## config.mk

```make
export PLATFORM = asap7
export DESIGN_NAME = traffic_light_ctrl_param
export DESIGN_NICKNAME = d
export VERILOG_FILES = /design/src/rtl/traffic_pkg.sv /design/src/rtl/tl_dir_arbiter.sv /design/src/rtl/traffic_light_ctrl_param.sv
export SDC_FILE = /design/constraint.sdc
export NUM_CORES = 1
export LEC_CHECK = 0
export ABC_AREA = 1
export BUFFER_PORTS_ARGS = -buffer_cell BUFx2_ASAP7_75t_R
export CAP_MARGIN = 40
export CORE_ASPECT_RATIO = 0.75
export CORE_MARGIN = 1
export CORE_UTILIZATION = 39
export CORNER = BC
export DETAILED_ROUTE_END_ITERATION = 8
export MAX_ROUTING_LAYER = M5
export PLACE_DENSITY = 0.58
export SETUP_SLACK_MARGIN = 2.0
export SYNTH_ARGS = -nofsm -noshare
export SYNTH_HDL_FRONTEND = slang
export SYNTH_SLANG_ARGS = --single-unit
export TNS_END_PERCENT = 1
```

## constraint.sdc

```tcl
# times in ps, capacitances in fF
create_clock -name clk -period 300 [get_ports clk]
set_input_delay 15 -clock clk [delete_from_list [all_inputs] [get_ports clk]]
set_output_delay 15 -clock clk [all_outputs]
set_load 2 [all_outputs]
```

## src/rtl/traffic_pkg.sv

```systemverilog
// Shared lamp encodings, phase enumeration and lamp decode for the traffic light controller.
package traffic_pkg;

    localparam logic [2:0] RED    = 3'b100;
    localparam logic [2:0] YELLOW = 3'b010;
    localparam logic [2:0] GREEN  = 3'b001;

    typedef enum logic [1:0] {
        PH_GREEN  = 2'd0,
        PH_YELLOW = 2'd1,
        PH_ALLRED = 2'd2,
        PH_EMERG  = 2'd3
    } phase_t;

    // Only the active direction may show a non-red lamp, and only in GREEN/YELLOW.
    function automatic logic [2:0] lamp_code(input phase_t ph, input logic is_active);
        logic [2:0] code;
        code = RED;
        case (ph)
            PH_GREEN:  code = is_active ? GREEN : RED;
            PH_YELLOW: code = is_active ? YELLOW : RED;
            default:   code = RED;
        endcase
        return code;
    endfunction

endpackage

```

## src/rtl/tl_dir_arbiter.sv

```systemverilog
// Combinational round-robin choice of the next direction to receive green.
module tl_dir_arbiter
    import traffic_pkg::*;
#(
    parameter int NUM_DIRS = 4,
    parameter int DW       = (NUM_DIRS > 1) ? $clog2(NUM_DIRS) : 1
) (
    input  logic [DW-1:0]       cur_dir,
    input  logic [NUM_DIRS-1:0] req,
    input  logic                skip_en,
    output logic [DW-1:0]       next_dir
);

    logic [DW-1:0] idx_s;
    logic          found_s;

    // Search starts at cur_dir+1 and wraps, so cur_dir itself is examined last.
    always_comb begin
        next_dir = DW'((int'(cur_dir) + 1) % NUM_DIRS);
        found_s  = 1'b0;
        idx_s    = DW'(0);
        if (skip_en) begin
            for (int k = 1; k <= NUM_DIRS; k++) begin
                idx_s = DW'((int'(cur_dir) + k) % NUM_DIRS);
                if (!found_s && req[idx_s]) begin
                    next_dir = idx_s;
                    found_s  = 1'b1;
                end else begin
                    found_s = found_s;
                end
            end
        end else begin
            found_s = 1'b0;
        end
    end

endmodule

```

## src/rtl/traffic_light_ctrl_param.sv

```systemverilog
// Parameterised multi-direction traffic light controller with skip and emergency override.
module traffic_light_ctrl_param
    import traffic_pkg::*;
#(
    parameter int NUM_DIRS   = 4,
    parameter int GREEN_CYC  = 8,
    parameter int YELLOW_CYC = 2,
    parameter int ALLRED_CYC = 1
) (
    input  logic                                           clk,
    input  logic                                           rst_n,
    input  logic [NUM_DIRS-1:0]                            req,
    input  logic                                           skip_en,
    input  logic                                           emerg,
    output logic [3*NUM_DIRS-1:0]                          lights,
    output logic [((NUM_DIRS > 1) ? $clog2(NUM_DIRS) : 1)-1:0] active_dir,
    output logic [1:0]                                     phase
);

    localparam int DW      = (NUM_DIRS > 1) ? $clog2(NUM_DIRS) : 1;
    localparam int MAX_GY  = (GREEN_CYC > YELLOW_CYC) ? GREEN_CYC : YELLOW_CYC;
    localparam int MAX_CYC = (MAX_GY > ALLRED_CYC) ? MAX_GY : ALLRED_CYC;
    localparam int CW      = $clog2(MAX_CYC + 1);

    localparam logic [CW-1:0] G_LOAD  = CW'(GREEN_CYC - 1);
    localparam logic [CW-1:0] Y_LOAD  = CW'(YELLOW_CYC - 1);
    localparam logic [CW-1:0] AR_LOAD = CW'((ALLRED_CYC > 0) ? ALLRED_CYC - 1 : 0);
    localparam logic [CW-1:0] CNT_ZERO = CW'(0);

    phase_t        phase_r, phase_s;
    logic [DW-1:0] dir_r, dir_s, next_dir_s;
    logic [CW-1:0] cnt_r, cnt_s, cnt_dec_s;

    tl_dir_arbiter #(
        .NUM_DIRS (NUM_DIRS),
        .DW       (DW)
    ) u_arb (
        .cur_dir  (dir_r),
        .req      (req),
        .skip_en  (skip_en),
        .next_dir (next_dir_s)
    );

    assign cnt_dec_s = cnt_r - CW'(1);

    // State register; reset abandons any phase and restarts a full green on direction 0.
    always_ff @(posedge clk or negedge rst_n) begin
        if (!rst_n) begin
            phase_r <= PH_GREEN;
            dir_r   <= DW'(0);
            cnt_r   <= G_LOAD;
        end else begin
            phase_r <= phase_s;
            dir_r   <= dir_s;
            cnt_r   <= cnt_s;
        end
    end

    // Phase sequencing; direction changes only on entry into GREEN.
    always_comb begin
        phase_s = phase_r;
        dir_s   = dir_r;
        cnt_s   = cnt_r;
        case (phase_r)
            PH_GREEN: begin
                if (emerg || (cnt_r == CNT_ZERO)) begin
                    phase_s = PH_YELLOW;
                    cnt_s   = Y_LOAD;
                end else begin
                    cnt_s = cnt_dec_s;
                end
            end
            PH_YELLOW: begin
                if (cnt_r != CNT_ZERO) begin
                    cnt_s = cnt_dec_s;
                end else if (emerg) begin
                    phase_s = PH_EMERG;
                    cnt_s   = CNT_ZERO;
                end else if (ALLRED_CYC > 0) begin
                    phase_s = PH_ALLRED;
                    cnt_s   = AR_LOAD;
                end else begin
                    phase_s = PH_GREEN;
                    dir_s   = next_dir_s;
                    cnt_s   = G_LOAD;
                end
            end
            PH_ALLRED: begin
                if (emerg) begin
                    phase_s = PH_EMERG;
                    cnt_s   = CNT_ZERO;
                end else if (cnt_r == CNT_ZERO) begin
                    phase_s = PH_GREEN;
                    dir_s   = next_dir_s;
                    cnt_s   = G_LOAD;
                end else begin
                    cnt_s = cnt_dec_s;
                end
            end
            PH_EMERG: begin
                if (emerg) begin
                    cnt_s = CNT_ZERO;
                end else if (ALLRED_CYC > 0) begin
                    phase_s = PH_ALLRED;
                    cnt_s   = AR_LOAD;
                end else begin
                    phase_s = PH_GREEN;
                    dir_s   = next_dir_s;
                    cnt_s   = G_LOAD;
                end
            end
            default: begin
                phase_s = PH_GREEN;
                dir_s   = DW'(0);
                cnt_s   = G_LOAD;
            end
        endcase
    end

    // Lamp decode straight from the state register.
    always_comb begin
        lights = {(3*NUM_DIRS){1'b0}};
        for (int i = 0; i < NUM_DIRS; i++) begin
            lights[3*i +: 3] = lamp_code(phase_r, dir_r == DW'(i));
        end
    end

    assign phase      = phase_r;
    assign active_dir = dir_r;

endmodule

```

==> results.yml <==
synthesis:
  yosys_register_bits: 8
  synth_comb_area_leader: "simple AND/OR/NAND/NOR gates"
  syn_area_um2: 13.0
  postSynthCellCount: 110
  synthSimpleGateAreaFrac_pct: 38.3
  avgSynthCellArea_um2: 0.119
  synth_seq_area_share_pct: 23.2
  yosysWarningCount: 1
  synth_adder_area_share_pct: 0
  synth_compound_area_share_pct: 23.1
  synth_cell_types: 23
  synth_xor_area_share_pct: 3.69
clock_network:
  h-tree-depth: 1
  root_buffer: "BUFx2"
  clk_latency_ps: 28
  numClockSinks: 8
  cts_buffers: 3
  cts_tree: "built"
  worst_setup_hold_path_clk_slew_ps: 12
  cts_resized: 0
  clk_path_buf_depth: 2
route:
  drtAntennaViolNets: 0
  drt_wl_total_um: 262
  viasPerCell: 5.76
  drtIter0Drc: 22
  routedWlPerCell_um: 1.46
  vias: 1031
  drt_first_pass_iters: 2
  drcViolationCount: 0
worst_setup_path:
  crit_path_start_kind: "flop"
  path_class: "flop to flop"
  cp.arrival_ps: 250
  r2r_cells: 9
  end_kind: "flop"
  crit_fanout: 13
  required_ps: 315
place:
  io_buffer_count: 23
  hpwl_um: 210
  dp.cells: 173
  place.gp.congestion: 0.566
timing:
  hold_viol: 0
  fin_tns_setup_ps: 0
  max_freq_mhz: 4250
  tightest_slew_ps: 91.5
  rsz0062_at_grt: "no"
  setup_viol: 0
  finalCritPeriodShare_pct: 78.4
  drv_slew: 0
  min_period_ps: 235
  finalClockSkew_ps: 1.28
  max_slew_margin_pct: 71.4
final_layout:
  stdcell_count: 179
  fin_nets: 153
  n_antenna_cell: 0
  regArea_um2: 3.03
  layout_commonest_cell: "BUFx2"
  area_growth_pct: 21.9
  final_util_pct: 49.3
  layout-drive-gt1-share_pct: 37.1
  multiInputGateArea_um2: 8.50
  final_cell_mix: "BUFx2, NAND2x1, NOR2x1, AND3x1"
  fillers: 181
min_path:
  holdPathStages: 2
  hold_class: "input pin to flop"
run:
  drv_cap: 0
global_routing:
  grt_pass1_wl_um: 430
  grt_pass1_vias: 976
  grt_usage_pct: 7.19
  grt-ovfl-total: 0
  grt_max_degree: 14
pwr:
  p_total_w: 0.000459
  peakVddDrop_mv: 4.33
  power_leakage_nw: 9.14
  power_density_nw_per_um2: 28800
outcome:
  outcome: "finished, final reports clean"
floorplanning:
  die_area_um2: 60.8
  core_area_um2: 32.3
  num_rows: 18
  die_y_um: 7.01
  die_x_um: 8.68
  pin_count: 24
  start_util_pct: 40.4
layer usage:
layer / wire, um / share of wire (%) / vias to the layer above / track usage, %
M1: - / - / 414 / -
M2: 119 / 45 / 561 / 13.2
M3: 113 / 43 / 42 / 9.43
M4: 19 / 7.3 / 14 / 2.61
M5: 10 / 3.8 / 0 / 1.87
M6: 0 / 0 / 0 / -
M7: 0 / 0 / - / -
sequential cells by signal (all words and copies together) (netlist names):
name,flops
cnt_r,4
active_dir,2
phase,2
synthesized netlist by cell type:
cell          n  share of area [%]
TIEHIx1       1               0.34
INVx1         8                2.7
OR3x4         2                2.0
AND2x2        4                2.7
AO21x1        7                4.7
NAND3x1       1                1.2
OA21x2        3                2.3
INVx3         2                1.1
BUFx6f        3                3.4
NOR2x2        1                1.1
XNOR2x2       2                2.5
NAND2x1      14                9.4
AOI21x1       9                8.0
NAND2x2       4                4.5
XOR2x2        1                1.2
INVx2         3                1.3
INVx5         1               0.78
BUFx12f       1                2.0
NOR2x1       12                8.0
OAI21x1       9                8.0
OR3x1         2                1.3
AND3x1       12                8.0
DFFASRHQNx1   8                 23
where the power goes:
| group | switching, W | internal (W) |
|---|---|---|
| Combinational | 0.000202 | 0.000137 |
| Sequential | 0.0000340 | 0.0000583 |
| Clock | 0.0000139 | 0.0000134 |
| Total | 0.000250 | 0.000209 |
path summary, 6_finish.rpt:
check | to | from | slack [ps]
max | active_dir[0]$_DFFE_PN0P_ | active_dir[0]$_DFFE_PN0P_ | 65
min | phase[0]$_DFFE_PN0P_ | emerg | 3
max reg2reg | active_dir[0]$_DFFE_PN0P_ | active_dir[0]$_DFFE_PN0P_ | 65
min reg2reg | cnt_r[3]$_DFF_PN0_ | cnt_r[3]$_DFF_PN0_ | 53
max in group asynchronous | active_dir[1]$_DFFE_PN0P_ | rst_n | 261
min in group asynchronous | cnt_r[0]$_DFF_PN1_ | rst_n | 8
logic make-up after synthesis:
logic type	after synthesis
and+or+nand+nor	52
AOI/OAI and AO/OA	28
buffers and inverters	18
DFF	8
xor gates and xnor gates	3
other	1
per-stage QoR:
stage	cell area (um2)	hold WS [ps]	setup WS, ps
after global placement	15.5	19.8	70.1
after detailed placement	15.5	19.7	65.7
after CTS	15.9	2.75	64.4
after floorplan	13.4	-10.8	113
final	15.9	3.20	64.9
after global routing	15.9	2.44	54.6
critical path, cell delays in order (launching register included):
cell,delay (ps)
DFFASRHQNx1,78
INVx5,27
NAND2x1,13
AOI21x1,15
NOR2x1,21
NAND2x2,19
INVx3,8
AOI21x1,14
NAND3x1,13
NAND2x2,10
area by class of cell:
class / instances / area share, %
Clock buffer: 3 / 1.37
Inverter: 14 / 4.86
Multi-Input combinational cell: 83 / 53.4
Sequential cell: 8 / 19.1
Tap cell: 36 / 6.60
Tie cell: 8 / 2.20
Timing Repair Buffer: 27 / 12.5
what timing repair did:
item,4_1_cts,5_1_grt
setup endpoints to repair,0,0
setup buffers,0,0
hold endpoints to repair,8,0
hold buffers,3,0
(Power assumes the default switching activity.)
